[config.mk]
export PLATFORM = ihp-sg13g2
export DESIGN_NAME = axi_chk_fifo
export DESIGN_NICKNAME = d
export VERILOG_FILES = /design/src/rtl/axi_chk_fifo.sv
export SDC_FILE = /design/constraint.sdc
export NUM_CORES = 1
export LEC_CHECK = 0
export ABC_AREA = 0
export BUFFER_PORTS_ARGS = -buffer_cell sg13g2_buf_2
export CAP_MARGIN = 0
export CORE_MARGIN = 22
export CORE_UTILIZATION = 50
export CTS_CLUSTER_DIAMETER = 150
export DETAILED_ROUTE_END_ITERATION = 7
export PLACE_DENSITY_LB_ADDON = 0.15
export SYNTH_ARGS = -nofsm -noshare
export SYNTH_HDL_FRONTEND = slang
export SYNTH_SLANG_ARGS = --single-unit
[constraint.sdc]
create_clock -name clk -period 2.6 [get_ports clk]
set_clock_uncertainty 0.1 [all_clocks]
set_input_delay 0.52 -clock clk [delete_from_list [all_inputs] [get_ports clk]]
set_output_delay 0.52 -clock clk [all_outputs]
set_load 0.02 [all_outputs]
[src/rtl/axi_chk_fifo.sv]
// Small synchronous FIFO holding burst lengths / beat counts for the WLAST check.
// Registered empty/full; a push while full is ignored unless a pop frees a slot in the same cycle.
module axi_chk_fifo #(
  parameter int WIDTH = 8,
  parameter int DEPTH = 8
) (
  input  logic             clk,
  input  logic             rst,
  input  logic             push,
  input  logic             pop,
  input  logic [WIDTH-1:0] din,
  output logic [WIDTH-1:0] dout,
  output logic             full,
  output logic             empty
);

  localparam int PW = (DEPTH > 1) ? $clog2(DEPTH) : 1;
  localparam int CW = $clog2(DEPTH + 1);

  logic [WIDTH-1:0] mem_q [DEPTH];
  logic [WIDTH-1:0] mem_d [DEPTH];
  logic [PW-1:0]    wr_ptr_q, wr_ptr_d;
  logic [PW-1:0]    rd_ptr_q, rd_ptr_d;
  logic [CW-1:0]    count_q, count_d;
  logic             do_push, do_pop;

  always_comb begin
    mem_d    = mem_q;
    wr_ptr_d = wr_ptr_q;
    rd_ptr_d = rd_ptr_q;
    do_pop   = pop && (count_q != '0);
    do_push  = push && ((count_q != CW'(DEPTH)) || do_pop);
    if (do_push) begin
      mem_d[wr_ptr_q] = din;
      wr_ptr_d = (wr_ptr_q == PW'(DEPTH - 1)) ? '0 : wr_ptr_q + PW'(1);
    end
    if (do_pop) begin
      rd_ptr_d = (rd_ptr_q == PW'(DEPTH - 1)) ? '0 : rd_ptr_q + PW'(1);
    end
    count_d = count_q + CW'(do_push) - CW'(do_pop);
  end

  always_ff @(posedge clk or posedge rst) begin
    if (rst) begin
      mem_q    <= '{default: '0};
      wr_ptr_q <= '0;
      rd_ptr_q <= '0;
      count_q  <= '0;
    end else begin
      mem_q    <= mem_d;
      wr_ptr_q <= wr_ptr_d;
      rd_ptr_q <= rd_ptr_d;
      count_q  <= count_d;
    end
  end

  assign dout  = mem_q[rd_ptr_q];
  assign full  = (count_q == CW'(DEPTH));
  assign empty = (count_q == '0);

endmodule

[ihp-sg13g2_excerpts/config.mk]
# From ihp-sg13g2/config.mk (excerpt)
# The design's config.mk overrides what is set with ?=.
export DONT_USE_CELLS += \
sg13g2_lgcp_1 \
sg13g2_sighold \
sg13g2_slgcp_1 \
sg13g2_dfrbp_2
export IO_PLACER_V ?= Metal2
export IO_PLACER_H ?= Metal3
export MIN_ROUTING_LAYER    ?= Metal2
export MAX_ROUTING_LAYER    ?= Metal5
[ihp-sg13g2_excerpts/tech.lef]
# From ihp-sg13g2/lef/sg13g2_tech.lef (excerpt)
LAYER Metal1
  TYPE ROUTING ;
  DIRECTION HORIZONTAL ;
  PITCH 0.42 ;
  WIDTH 0.16 ;
END Metal1
LAYER Metal2
  TYPE ROUTING ;
  DIRECTION VERTICAL ;
  PITCH 0.48 ;
  WIDTH 0.20 ;
END Metal2
LAYER Metal3
  TYPE ROUTING ;
  DIRECTION HORIZONTAL ;
  PITCH 0.42 ;
  WIDTH 0.20 ;
END Metal3
LAYER Metal4
  TYPE ROUTING ;
  DIRECTION VERTICAL ;
  PITCH 0.48 ;
  WIDTH 0.20 ;
END Metal4
LAYER Metal5
  TYPE ROUTING ;
  DIRECTION HORIZONTAL ;
  PITCH 0.42 ;
  WIDTH 0.20 ;
END Metal5
# From ihp-sg13g2/lef/sg13g2_stdcell.lef (excerpt)
SITE CoreSite
  CLASS CORE ;
  SIZE 0.48 BY 3.78 ;
END CoreSite
[ihp-sg13g2_excerpts/setRC.tcl]
# From ihp-sg13g2/setRC.tcl (excerpt)
# Resistance in kohm and capacitance in pF, per um of wire. Final timing uses extracted values instead.
set_layer_rc -layer Metal2 -resistance 2.53519E-03 -capacitance 1.69121E-04
set_layer_rc -layer Metal3 -resistance 1.54329E-03 -capacitance 1.82832E-04
set_layer_rc -layer Metal4 -resistance 6.31424E-04 -capacitance 1.66454E-04
set_layer_rc -layer Metal5 -resistance 6.84051E-04 -capacitance 8.57431E-05
set_wire_rc -signal -resistance 2.07259E-03 -capacitance 1.73072E-04
set_wire_rc -clock -resistance 2.48603E-03 -capacitance 1.44812E-04
[ihp-sg13g2_excerpts/cells.lib]
/* Parts of the Liberty data used for synthesis and timing (excerpt, values as in the source).
   Cells: for some kinds of gate, the type with the most instances after synthesis of run 1. It also
   covers part of the worst setup path after synthesis of run 1. Some of that path's arcs have their
   delay table, in full. Of an arc's conditions, only those that set its delay on the path are kept.
   The other tables are samples, cut to their first index points. Other cells, attributes and tables
   are omitted. */
/* ihp-sg13g2/lib/sg13g2_stdcell_typ_1p20V_25C.lib */
library (sg13g2_stdcell_typ_1p20V_25C) {
  delay_model : table_lookup;
  capacitive_load_unit (1,pf);
  leakage_power_unit : "1pW";
  time_unit : "1ns";
  voltage_unit : "1V";
  nom_temperature : 25;
  nom_voltage : 1.2;
  operating_conditions (sg13g2_stdcell_typ_1p20V_25C) {
    process : 1;
    temperature : 25;
    voltage : 1.2;
  }
  lu_table_template (TIMING_DELAY_7x7ds1) {
    variable_1 : input_net_transition;
    variable_2 : total_output_net_capacitance;
  }
  power_lut_template (passive_POWER_7x1ds1) {
    variable_1 : input_transition_time;
  }
  cell (sg13g2_buf_2) {
    area : 9.072;
    cell_leakage_power : 181.545;
    pin (X) {
      direction : "output";
      function : "A";
      timing () {
        related_pin : "A";
        timing_sense : positive_unate;
        timing_type : combinational;
        cell_rise (TIMING_DELAY_7x7ds1) {
          index_1 ("0.0186, 0.0966, 0.174, 0.3294, 0.6408, 1.263, 2.5074");
          index_2 ("0.001, 0.0468, 0.078, 0.1296, 0.216, 0.36, 0.6");
          values ( \
            "0.0560683, 0.126202, 0.169967, 0.241918, 0.362315, 0.562233, 0.895548", \
            "0.0935084, 0.164723, 0.20844, 0.280341, 0.400506, 0.601202, 0.934418", \
            "0.117733, 0.190429, 0.234213, 0.306203, 0.42641, 0.626761, 0.960431", \
            "0.152792, 0.229717, 0.272788, 0.344359, 0.46425, 0.664215, 0.997503", \
            "0.200937, 0.287749, 0.330368, 0.401223, 0.520785, 0.719891, 1.05289", \
            "0.26609, 0.368462, 0.411913, 0.48229, 0.601108, 0.800279, 1.13212", \
            "0.354724, 0.48041, 0.528316, 0.600564, 0.719995, 0.917843, 1.24889" \
          );
        }
      }
    }
    pin (A) {
      direction : "input";
      capacitance : 0.00261926;
    }
  }
  cell (sg13g2_dfrbpq_1) {
    area : 48.9888;
    cell_leakage_power : 510.516;
    pin (Q) {
      direction : "output";
      function : "IQ";
      timing () {
        related_pin : "CLK";
        timing_sense : non_unate;
        timing_type : rising_edge;
        cell_rise (TIMING_DELAY_7x7ds1) {
          index_1 ("0.0186, 0.0966, 0.174, 0.3294, 0.6408, 1.263, 2.5074");
          index_2 ("0.001, 0.0234, 0.039, 0.0648, 0.108, 0.18, 0.3");
          values ( \
            "0.156312, 0.221556, 0.264872, 0.336742, 0.456284, 0.655461, 0.98727", \
            "0.193883, 0.259702, 0.303134, 0.374646, 0.494267, 0.693571, 1.02603", \
            "0.219552, 0.28525, 0.328671, 0.400172, 0.519756, 0.718981, 1.05283", \
            "0.258003, 0.323679, 0.367198, 0.438686, 0.558207, 0.75734, 1.0894", \
            "0.313349, 0.378983, 0.422406, 0.494019, 0.613563, 0.812697, 1.14462", \
            "0.389671, 0.455303, 0.498808, 0.570266, 0.689911, 0.889149, 1.22102", \
            "0.492522, 0.55849, 0.601935, 0.673454, 0.793027, 0.992345, 1.32417" \
          );
        }
      }
    }
    pin (CLK) {
      direction : "input";
      capacitance : 0.00276968;
      internal_power () {
        rise_power (passive_POWER_7x1ds1) {
          index_1 ("0.0186, 0.0966");
          values ( \
            "0.0110468, 0.0106605" \
          );
        }
      }
    }
    pin (D) {
      direction : "input";
      capacitance : 0.00141962;
    }
    pin (RESET_B) {
      direction : "input";
      capacitance : 0.00508666;
    }
    ff (IQ,IQN) {
      clear : "RESET_B'";
      clocked_on : "CLK";
      next_state : "D";
    }
  }
  cell (sg13g2_mux2_1) {
    area : 18.144;
    cell_leakage_power : 246.339;
    pin (X) {
      direction : "output";
      function : "(!S*A0)+(S*A1)";
    }
    pin (A0) {
      direction : "input";
      capacitance : 0.00278055;
    }
    pin (A1) {
      direction : "input";
      capacitance : 0.00288461;
    }
    pin (S) {
      direction : "input";
      capacitance : 0.00505031;
    }
  }
  cell (sg13g2_mux4_1) {
    area : 38.1024;
    pin (X) {
      direction : "output";
      function : "(A0*(!S0*!S1))+(A1*(S0*!S1))+(A2*(!S0*S1))+(A3*(S0*S1))";
      timing () {
        related_pin : "S0";
        timing_sense : negative_unate;
        timing_type : combinational;
        when : "(A2 * !A3 * S1)";
        cell_fall (TIMING_DELAY_7x7ds1) {
          index_1 ("0.0186, 0.0966, 0.174, 0.3294, 0.6408, 1.263, 2.5074");
          index_2 ("0.001, 0.0234, 0.039, 0.0648, 0.108, 0.18, 0.3");
          values ( \
            "0.194835, 0.275779, 0.316005, 0.376246, 0.473544, 0.633285, 0.898353", \
            "0.234428, 0.315231, 0.355565, 0.416041, 0.513167, 0.672991, 0.938279", \
            "0.259685, 0.3404, 0.380296, 0.440952, 0.538142, 0.697789, 0.963171", \
            "0.296848, 0.377372, 0.417106, 0.477745, 0.574825, 0.734406, 0.999884", \
            "0.352369, 0.433161, 0.472763, 0.533236, 0.630368, 0.789764, 1.05485", \
            "0.432988, 0.514317, 0.554269, 0.61458, 0.711835, 0.871289, 1.13639", \
            "0.545097, 0.628162, 0.66899, 0.729649, 0.827378, 0.987331, 1.25271" \
          );
        }
      }
    }
    pin (A0) {
      direction : "input";
      capacitance : 0.0027824;
    }
    pin (A1) {
      direction : "input";
      capacitance : 0.00275974;
    }
    pin (A2) {
      direction : "input";
      capacitance : 0.00278105;
    }
    pin (A3) {
      direction : "input";
      capacitance : 0.00284281;
    }
    pin (S0) {
      direction : "input";
      capacitance : 0.00824878;
    }
    pin (S1) {
      direction : "input";
      capacitance : 0.00501805;
    }
  }
  cell (sg13g2_xnor2_1) {
    area : 14.5152;
    cell_leakage_power : 194.767;
    pin (Y) {
      direction : "output";
      function : "!(A^B)";
    }
    pin (A) {
      direction : "input";
      capacitance : 0.00562179;
    }
    pin (B) {
      direction : "input";
      capacitance : 0.00508831;
    }
  }
}
# Word-level counts from Yosys, hierarchy flattened
# Index checks and enable logic that the tools add are counted.
dict set report word_totals {
  regBits 74
  word_cells 38
  input_bits 12
  output_inout_bits 10
}
dict set report op_classes {
  magnitude_cmp 3
  n_reduce_logical 6
  bitwise_logic 2
  eq_ne 4
  n_addsub 4
  muxes 8
}
# operator count
set op_table {}
lappend op_table {{64-bit bitwise mux} 1}
lappend op_table {{8-bit binary-select mux with 3-bit select} 1}
lappend op_table {{8-bit demux with 3-bit select} 1}
lappend op_table {{8-bit two-way mux} 3}
lappend op_table {{4-bit >= comparator (second input constant)} 2}
lappend op_table {{3-bit NOT with 4-bit output} 2}
lappend op_table {{3-bit by 1-bit adder with 3-bit output (second input constant)} 2}
lappend op_table {{3-bit equality test (second input constant)} 2}
lappend op_table {{3-bit two-way mux} 2}
lappend op_table {{4-bit by 1-bit adder with 4-bit output} 1}
lappend op_table {{4-bit equality test (second input constant)} 1}
lappend op_table {{4-bit zero test} 1}
lappend op_table {{4-bit by 1-bit < comparator with 1-bit output (second input constant)} 1}
lappend op_table {{4-bit != test (second input constant)} 1}
lappend op_table {{4-bit nonzero test} 1}
lappend op_table {{4-bit by 1-bit subtractor with 4-bit output} 1}
lappend op_table {{1-bit logical AND} 3}
lappend op_table {{1-bit logical OR} 1}

# Longest topological paths before layout
# Gate-level depths: netlist of run 1.
dict set report logic_depth {
  ltp_word 6
  ltp_mapped 6
  mapped_depth_nobuf 4
}

# Worst setup path before layout of run 1
# No wires, ideal clock.
dict set report synth_timing {
  path_type {register to output}
  from {register rd_ptr_q[0]}
  to {output port dout[0]}
  arrival_ps 945
  path_stages_with_launch 5
  required_ps 1980
  slack_ps 1035
  cell_sequence {dfrbpq_1 -> buf_4 -> buf_2 -> mux4_1 -> mux2_1}
}
dict set report synth_via {
  elab_chain_cells 4
}
# element line_no
set synth_lines {}
lappend synth_lines {{from (decl)} 23} ;# logic [PW-1:0] rd_ptr_q, rd_ptr_d;
lappend synth_lines {{from (signal assigned)} 52} ;# rd_ptr_q <= rd_ptr_d;
lappend synth_lines {{3-bit NOT with 4-bit output (implied by the code)} 57} ;# assign dout = mem_q[rd_ptr_q];
lappend synth_lines {{8-bit binary-select mux with 3-bit select} 57}
lappend synth_lines {{8-bit two-way mux (implied by the code) (2 in a row)} 57}
lappend synth_lines {{to (decl)} 12} ;# output logic [WIDTH-1:0] dout,
# Every way passes these cells. The select of a mux whose other input is x is not followed.

# Final worst setup path of run 1
dict set report layout_timing {
  from {register rd_ptr_q[0]}
  to {output port dout[1]}
}
# The elaborated chain is that of the path after synthesis.

# The excerpt's cells in the synthesized netlist of run 1
# lib_cell count area_um2
set synth_cells_by_type {}
lappend synth_cells_by_type {dfrbpq_1 74 3625.2}
lappend synth_cells_by_type {mux2_1 72 1306.4}
lappend synth_cells_by_type {mux4_1 16 609.6}
lappend synth_cells_by_type {buf_2 7 63.5}
lappend synth_cells_by_type {xnor2_1 5 72.6}
lappend synth_cells_by_type {{other types (26)} 66 693.0}
lappend synth_cells_by_type {total 240 6370.3}

# Cell delays on the worst setup path before layout of run 1
# No wires, ideal clock.
dict set report synth_launch {
  path_type {register to output}
  launch_clock_arrival_ns 0.0000
}
# lib_cell pins edge_in_out input_slew_ns fanout load_pF cell_delay_ns
set synth_path_arcs {}
lappend synth_path_arcs {dfrbpq_1 CLK->Q rise->rise 0.0000 1 0.0039 0.1557}
lappend synth_path_arcs {buf_4 A->X rise->rise 0.0281 10 0.0911 0.1497}
lappend synth_path_arcs {buf_2 A->X rise->rise 0.1047 10 0.0756 0.2077}
lappend synth_path_arcs {mux4_1 S0->X rise->fall 0.1624 1 0.0028 0.2625}
lappend synth_path_arcs {mux2_1 A1->X fall->fall 0.0396 1 0.0200 0.1692}
dict set report synth_capture {
  arrival_ns 0.9448
  required_ns 1.9800
  slack_ns 1.0352
}

==> results of run 1 <==
[power groups by stage]
stage	Combinational (mW)	Clock, mW	Sequential [mW]
3_5_place_dp	1.36	0	2.60
5_1_grt	1.45	0.826	2.63
6_report	1.34	0.772	2.57
2_1_floorplan	1.14	0	2.47
4_1_cts	1.37	0.782	2.58
3_3_place_gp	1.35	0	2.59
[per-layer routing]
layer / vias to the layer above / part of all wire (%) / GRT usage, %
Metal2: 968 / 53 / 14.2
Metal5: - / 0 / 0
Metal4: 0 / 0.41 / 0
Metal1: 1070 / - / -
Metal3: 4 / 46 / 9.70
[state kept, by name (all words and copies together), names as in the netlist]
register,cells
count_q,4
mem_q,64
wr_ptr_q,3
rd_ptr_q,3
[metrics by stage]
| stage | setup slack, ns | cells | cell area, um^2 |
|---|---|---|---|
| 6_report | 0.497 | 292 | 7000 |
| 5_1_grt | 0.404 | 292 | 7000 |
| 4_1_cts | 0.466 | 292 | 7000 |
| 3_5_place_dp | 0.466 | 269 | 6580 |
| 3_3_place_gp | 0.491 | 269 | 6580 |
| 2_1_floorplan | 0.484 | 240 | 6370 |
[cells in the final DEF, fill, tap and decap left out, types with 3 or more instances in the layout]
master,count
nor2_1,5
buf_8,16
o21ai_1,4
mux4_1,16
nand3_1,4
nand4_1,5
xnor2_1,5
inv_1,9
or3_1,3
buf_2,22
nand2b_1,3
a21oi_1,3
nor2b_1,5
nand2_1,3
dfrbpq_1,74
buf_1,23
mux2_1,72
nor4_2,3
[worst paths after layout]
| kind | slack [ns] | end | cells after the start |
|---|---|---|---|
| worst min-delay path | 0.22 | mem_q[27]$_DFFE_PP0P_ | 1 |
| max in group asynchronous | 1.49 | mem_q[42]$_DFFE_PP0P_ | 4 |
| worst max register to register | 0.84 | mem_q[49]$_DFFE_PP0P_ | 4 |
| worst min register to register | 0.22 | mem_q[27]$_DFFE_PP0P_ | 1 |
| min in group asynchronous | 0.39 | mem_q[48]$_DFFE_PP0P_ | 2 |
| worst max-delay path | 0.50 | dout[1] | 4 |
[worst max-delay path, stage by stage, from the launching register on]
cell and delay (ns):
dfrbpq_1 0.29, buf_1 0.33, mux4_1 0.31, mux2_1 0.12, buf_2 0.10
[area by class of cell]
class,count,area (um^2)
fill,589,5310
sequential,74,3630
multi-input combinational,147,2570
clock buffer,17,392
timing repair buffer,45,367
clock inverter,6,32.7
inverter,3,16.3
[kinds of logic (layout without fill, tap and decap cells)]
group / after synthesis / after routing / share of synthesized area, %
multiplexers: 88 / 88 / 30.1
flip-flops: 74 / 74 / 56.9
AND/OR/NAND/NOR: 43 / 43 / 7.38
buffers and inverters: 19 / 71 / 2.73
AO/OA/AOI/OAI: 10 / 10 / 1.54
XOR/XNOR: 6 / 6 / 1.37
==> impl_metrics.json, run 1 <==
{
  "metal3_length_um": 4550,
  "place.port_buffers": 21,
  "violations": "max-fanout violations",
  "antenna-diode-count": 0,
  "clk_latency_ns": 0.33,
  "grt_max_degree": 17,
  "synth_common_cells": "74 x dfrbpq_1, 72 x mux2_1, 16 x mux4_1",
  "tapCellCount": 0,
  "finalSetupViolations": 0,
  "synth_ff_type": "dfrbpq_1",
  "die_y_um": 157,
  "cts_tree": "built",
  "yosysTopAreaCellShare_pct": 56.9,
  "power_mw": 4.69,
  "r2r-start": "count_q[2]$_DFF_PP0_",
  "syn_area_per_cell_um2": 26.5,
  "yosysTopAreaCell": "dfrbpq_1",
  "synthTopCellsByArea": "dfrbpq_1 57%, mux2_1 21%, mux4_1 9.6%",
  "gr-total-overflow": 0,
  "io_pins": 22,
  "cts_setup_buffers": 0,
  "postRouteAntennaNets": 0,
  "synth.most_common_cell": "dfrbpq_1",
  "irDropWorstVdd_v": 0.00515,
  "switching_share_pct": 22.4,
  "grt_pass1_wl_um": 15400,
  "p_leak_nw": 385,
  "critPathMaxFanout": 7,
  "fp.coreArea_um2": 12300,
  "drt_drc_violations_left": 0,
  "min_path_type": "register to register",
  "metal2Wirelength_um": 5270,
  "seq_area_frac_synth_pct": 56.9,
  "vias": 2042,
  "slew_viol_final": 0,
  "cts_sinks": 74,
  "drive_gt1_share_pct": 15.1,
  "nNetsFinal": 300,
  "post_drt_wl_per_cell_um": 33.8,
  "yosys_register_bits": 74,
  "ctsResizeCount": 0,
  "hold_violations": 0,
  "p_per_area_nw_per_um2": 669,
  "die_w_um": 157,
  "wl_um": 9860,
  "gp_congestion": 0.470,
  "hp-start": "mem_q[27]$_DFFE_PP0P_",
  "grt_pass1_vias": 2210,
  "whs_ns": 0.215,
  "syn2layout_area_growth_pct": 9.94,
  "cts_root_buffer": "buf_4",
  "dp_hpwl_um": 6910,
  "timing.fmax_ghz": 0.476,
  "syn_inst": 240,
  "clockPowerShare_pct": 16.5,
  "first_pass_iters": 4,
  "p_int_mw": 3.64,
  "clk_path_buf_depth": 2,
  "cts_buffers": 17,
  "critPathKind": "register to primary output",
  "status": "finished with violations",
  "h-tree-depth": 4,
  "worstPathRequired_ns": 1.98,
  "cp-end-kind": "primary output",
  "cap_violations": 0,
  "core.rowCount": 29,
  "antenna_found_initial": 0,
  "start_kind": "register",
  "yosysWarningCount": 1,
  "combPwrFrac_pct": 28.6,
  "grt_use_total_pct": 5.83,
  "p_seq_share_pct": 54.9,
  "drt-vias-per-instance": 6.99,
  "initial_core_util_pct": 51.7,
  "rsz0062_at_grt": "false",
  "drt_iter0_drc": 77,
  "min_period_ns": 2.10,
  "die_area_um2": 24600,
  "wl_metal4_um": 40,
  "cts-hold-fix-buffers": 0,
  "cts.clk_slew.worst_paths_ns": 0.03,
  "syn_nets": 252,
  "p_sw_mw": 1.05,
  "drv_fanout": 1,
  "slew-limit-headroom_pct": 66.1,
  "finalCritPeriodShare_pct": 80.9,
  "totalNegativeSetupSlack_ns": 0,
  "crit_arrival_ns": 1.48,
  "worst-slew-pin-transition_ns": 0.851,
  "netlist_area_um2": 6370,
  "ys_types": 31,
  "crit_start": "rd_ptr_q[0]$_DFFE_PP0P_",
  "fin_util_pct": 56.9
}
No activity file was read; power rests on OpenSTA's default activity.
==> inputs of run 2 (changes only) <==
clock period = 2.1 ns   (was 2.6 ns; I/O delays follow)
==> impl_metrics.json, run 2 (synthesis results as in run 1) <==
{
  "core.rowCount": 29,
  "crit_start": "rd_ptr_q[0]$_DFFE_PP0P_",
  "cts_buffers": 17,
  "metal2Wirelength_um": 5390,
  "vias": 2021,
  "timing.fmax_ghz": 0.519,
  "final-instance-count-excl-fill": 292,
  "place_ws_ns": 0.211,
  "max_stage_delay_ns": 0.35,
  "p_int_mw": 4.52,
  "gp_congestion": 0.470,
  "nNetsFinal": 300,
  "cap_violations": 0,
  "drive_gt1_share_pct": 16.1,
  "min_delay_path_depth": 1,
  "maxUsedRoutingLayer": "Metal4",
  "fillerInstances": 590,
  "dp_hpwl_um": 6940,
  "crit_end": "dout[0]",
  "finalCritPeriodShare_pct": 91.8,
  "clk_latency_ns": 0.33,
  "drt_drc_violations_left": 0,
  "r2r-start": "count_q[2]$_DFF_PP0_",
  "hold_violations": 0,
  "cts_setup_buffers": 0,
  "slew-limit-headroom_pct": 66.2,
  "power_mw": 5.83,
  "min_path_type": "register to register",
  "cts_sinks": 74,
  "initial_core_util_pct": 51.7,
  "antenna-diode-count": 0,
  "dpl_cell_area_um2": 6600,
  "irDropWorstVdd_v": 0.00578,
  "finalSetupViolations": 0,
  "antenna_found_initial": 0,
  "multiInputGateArea_um2": 2570,
  "p_leak_nw": 383,
  "worst-r2r-setup-slack_ns": 0.35,
  "worstPathRequired_ns": 1.58,
  "ctsResizeCount": 0,
  "syn2layout_area_growth_pct": 10.3,
  "wl_um": 10100,
  "cts-hold-fix-buffers": 0,
  "status": "finished with violations",
  "die_y_um": 157,
  "path_delay_family": "multiplexers",
  "metal3_length_um": 4660,
  "worst-slew-pin-transition_ns": 0.847,
  "dp_cells": 269,
  "path_cells": "buf_4, mux4_1, mux2_1, buf_2",
  "cts_tree": "built",
  "critical_path_depth": 4,
  "drv_fanout": 1,
  "wl_metal4_um": 76,
  "io_pins": 22,
  "switching_share_pct": 22.4,
  "critPathKind": "register to primary output",
  "hp-start": "mem_q[46]$_DFFE_PP0P_",
  "p_seq_share_pct": 55.1,
  "grt_max_degree": 17,
  "cp.buffers_inverters": 2,
  "p_sw_mw": 1.31,
  "first_pass_iters": 4,
  "grt_pass1_vias": 2242,
  "final_area_um2": 7030,
  "die_area_um2": 24600,
  "min_period_ns": 1.93,
  "regArea_um2": 3630,
  "crit_arrival_ns": 1.41,
  "place.port_buffers": 21,
  "largestRegisters": "mem_q x64, count_q x4",
  "drt-vias-per-instance": 6.92,
  "slew_viol_final": 0,
  "max_flop_register": "mem_q",
  "grt_pass1_wl_um": 15700,
  "start_kind": "register",
  "post_drt_wl_per_cell_um": 34.7,
  "gr-total-overflow": 0,
  "die_w_um": 157,
  "cpMaxStageDelayCell": "dfrbpq_1",
  "totalNegativeSetupSlack_ns": 0,
  "cts.clk_slew.worst_paths_ns": 0.03,
  "rsz0062_at_grt": "false",
  "fp.coreArea_um2": 12300,
  "combPwrFrac_pct": 28.5,
  "r2r_end": "mem_q[18]$_DFFE_PP0P_",
  "clk_path_buf_depth": 2,
  "final_common_cell": "dfrbpq_1",
  "final_cell_mix": "74 x dfrbpq_1, 72 x mux2_1, 23 x buf_2, 20 x buf_1, 17 x buf_8",
  "clockPowerShare_pct": 16.4,
  "cp-end-kind": "primary output",
  "critPathMaxFanout": 7,
  "tapCellCount": 0,
  "p_per_area_nw_per_um2": 829,
  "cts_root_buffer": "buf_4",
  "reg2regPathDepth": 4,
  "timing.final.ws_setup_ns": 0.172,
  "drt_iter0_drc": 91,
  "h-tree-depth": 4,
  "largest_reg_flops": 64,
  "postRouteAntennaNets": 0,
  "grt_use_total_pct": 6.03,
  "violations": "max-fanout violations"
}
run 2: worst min-delay path by stage:
| stage | to |
|---|---|
| 2_1_floorplan | mem_q[46]$_DFFE_PP0P_ |
| 3_3_place_gp | mem_q[62]$_DFFE_PP0P_ |
| 3_5_place_dp | mem_q[61]$_DFFE_PP0P_ |
| 4_1_cts | mem_q[29]$_DFFE_PP0P_ |
| 5_1_grt | mem_q[29]$_DFFE_PP0P_ |
| 6_report | mem_q[46]$_DFFE_PP0P_ |
run 2: worst register-to-register path, stage delays in order (launching register included):
cell and delay (ns):
dfrbpq_1 0.23, nand2b_2 0.13, or4_1 0.16, nand4_1 0.72, mux2_1 0.28
run 2: power by group through the flow:
stage,clock (mW),sequential [mW],combinational [mW]
6_report,0.954,3.21,1.66
3_3_place_gp,0,3.23,1.67
2_1_floorplan,0,3.06,1.41
5_1_grt,1.02,3.26,1.80
4_1_cts,0.969,3.21,1.69
3_5_place_dp,0,3.23,1.68
run 2: metal layers:
metal   vias up  track usage [%]
Metal1     1067                -
Metal5        -                0
Metal4        0                0
Metal2      933             15.0
Metal3       21             9.77
run 2: final cells by class:
type	count	share of cell area [%]
Clock buffer	17	5.58
Timing Repair Buffer	45	5.58
Sequential cell	74	51.6
Clock inverter	6	0.465
Inverter	3	0.232
Multi-Input combinational cell	147	36.6
run 2: metrics by stage:
| step | utilization (%) | hold WS [ns] |
|---|---|---|
| CTS | 57.1 | 0.218 |
| detailed placement | 53.6 | 0.210 |
| finish | 57.1 | 0.216 |
| floorplan | - | 0.199 |
| global route | 57.1 | 0.211 |
| global placement | 53.6 | 0.208 |
==> inputs of run 3 (changes only) <==
MAX_ROUTING_LAYER = Metal4   (was default)
==> impl_metrics.json, run 3 (synthesis results as in run 1) <==
{
  "status": "finished with violations",
  "violations": "max-fanout violations",
  "worst-slew-pin-transition_ns": 0.843,
  "gp_congestion": 0.577,
  "drive_gt1_share_pct": 16.1,
  "rsz0062_at_grt": "false",
  "min_path_type": "register to register",
  "wl_um": 10100,
  "whs_ns": 0.216,
  "p_seq_share_pct": 55.1,
  "place.port_buffers": 21,
  "cts_sinks": 74,
  "finalSetupViolations": 0,
  "final-instance-count-excl-fill": 292,
  "die_area_um2": 24600,
  "dp_hpwl_um": 6940,
  "ctsResizeCount": 0,
  "crit_start": "rd_ptr_q[1]$_DFFE_PP0P_",
  "largestRegisters": "mem_q x64, count_q x4",
  "slew_viol_final": 0,
  "cts.clk_slew.worst_paths_ns": 0.03,
  "cts_root_buffer": "buf_4",
  "min_period_ns": 1.93,
  "clockPowerShare_pct": 16.3,
  "hp-start": "mem_q[38]$_DFFE_PP0P_",
  "fillerInstances": 590,
  "drt_drc_violations_left": 0,
  "p_int_mw": 4.52,
  "postRouteAntennaNets": 0,
  "io_pins": 22,
  "die_y_um": 157,
  "r2r-start": "count_q[2]$_DFF_PP0_",
  "totalNegativeSetupSlack_ns": 0,
  "irDropWorstVdd_v": 0.00578,
  "wl_metal4_um": 61,
  "regArea_um2": 3630,
  "cts_buffers": 17,
  "hold_violations": 0,
  "clk_latency_ns": 0.33,
  "largest_reg_flops": 64,
  "syn2layout_area_growth_pct": 10.3,
  "metal3_length_um": 4660,
  "crit_arrival_ns": 1.41,
  "antenna-diode-count": 0,
  "first_pass_iters": 4,
  "grt_pass1_wl_um": 15800,
  "tapCellCount": 0,
  "vias": 2021,
  "cts_tree": "built",
  "switching_share_pct": 22.4,
  "antenna_found_initial": 0,
  "p_leak_nw": 383,
  "grt_use_total_pct": 8.39,
  "cap_violations": 0,
  "start_kind": "register",
  "drv_fanout": 1,
  "h-tree-depth": 4,
  "final_cell_mix": "74 x dfrbpq_1, 72 x mux2_1, 23 x buf_2, 20 x buf_1, 17 x buf_8",
  "core.rowCount": 29,
  "worstPathRequired_ns": 1.58,
  "cp-end-kind": "primary output",
  "combPwrFrac_pct": 28.6,
  "fp.coreArea_um2": 12300,
  "grt_pass1_vias": 2246,
  "p_sw_mw": 1.30,
  "final_common_cell": "dfrbpq_1",
  "nNetsFinal": 300,
  "max_flop_register": "mem_q",
  "grt_max_degree": 17,
  "cts_setup_buffers": 0,
  "cts-hold-fix-buffers": 0,
  "multiInputGateArea_um2": 2570,
  "finalCritPeriodShare_pct": 91.8,
  "clk_path_buf_depth": 2,
  "timing.fmax_ghz": 0.519,
  "critPathKind": "register to primary output",
  "dp_cells": 269,
  "slew-limit-headroom_pct": 66.4,
  "initial_core_util_pct": 51.7,
  "post_drt_wl_per_cell_um": 34.6,
  "drt_iter0_drc": 106,
  "die_w_um": 157,
  "gr-total-overflow": 0,
  "critPathMaxFanout": 8,
  "metal2Wirelength_um": 5380,
  "drt-vias-per-instance": 6.92,
  "p_per_area_nw_per_um2": 828
}
## run 3: cell counts in the layout (fill, tap and decap cells not counted)
Identical to the previous run, type by type.
## run 3: area by class of cell
class	instances	share of cell area, %
Clock inverter	6	0.465
Multi-Input combinational cell	147	36.6
Timing Repair Buffer	45	5.58
Inverter	3	0.232
Sequential cell	74	51.6
Clock buffer	17	5.58
## run 3: routing by layer
metal,global-route usage [%],share of wire (%),up-vias
Metal1,-,-,1064
Metal2,15.0,53,939
Metal4,0,0.60,0
Metal3,9.75,46,18
Metal5,-,0,-
## run 3: power groups by stage
stage	clock, mW	sequential [mW]	combinational (mW)
after detailed placement	0	3.23	1.68
after global placement	0	3.23	1.67
after global routing	1.02	3.26	1.80
final	0.951	3.21	1.66
after floorplan	0	3.06	1.41
after CTS	0.969	3.21	1.69
## run 3: worst paths after layout
check / endpoint / slack [ns] / cells after the start
max in group asynchronous: count_q[1]$_DFF_PP0_ / 1.06 / 4
max: dout[0] / 0.17 / 4
min in group asynchronous: mem_q[57]$_DFFE_PP0P_ / 0.37 / 2
min reg2reg: mem_q[38]$_DFFE_PP0P_ / 0.22 / 1
min: mem_q[38]$_DFFE_PP0P_ / 0.22 / 1
max reg2reg: mem_q[18]$_DFFE_PP0P_ / 0.35 / 4
## run 3: critical path, stage by stage, from the launching register on
cell and delay [ns]:
dfrbpq_1 0.34, buf_1 0.30, mux4_1 0.20, mux2_1 0.13, buf_2 0.10
## run 3: through the flow
stage / total power, mW / area, um^2 / setup WS [ns] / util [%]
6_report: 5.82 / 7030 / 0.172 / 57.1
3_5_place_dp: 4.91 / 6600 / 0.211 / 53.6
5_1_grt: 6.08 / 7030 / 0.0770 / 57.1
3_3_place_gp: 4.89 / 6600 / 0.229 / 53.6
4_1_cts: 5.87 / 7030 / 0.150 / 57.1
2_1_floorplan: 4.47 / 6370 / 0.0843 / -
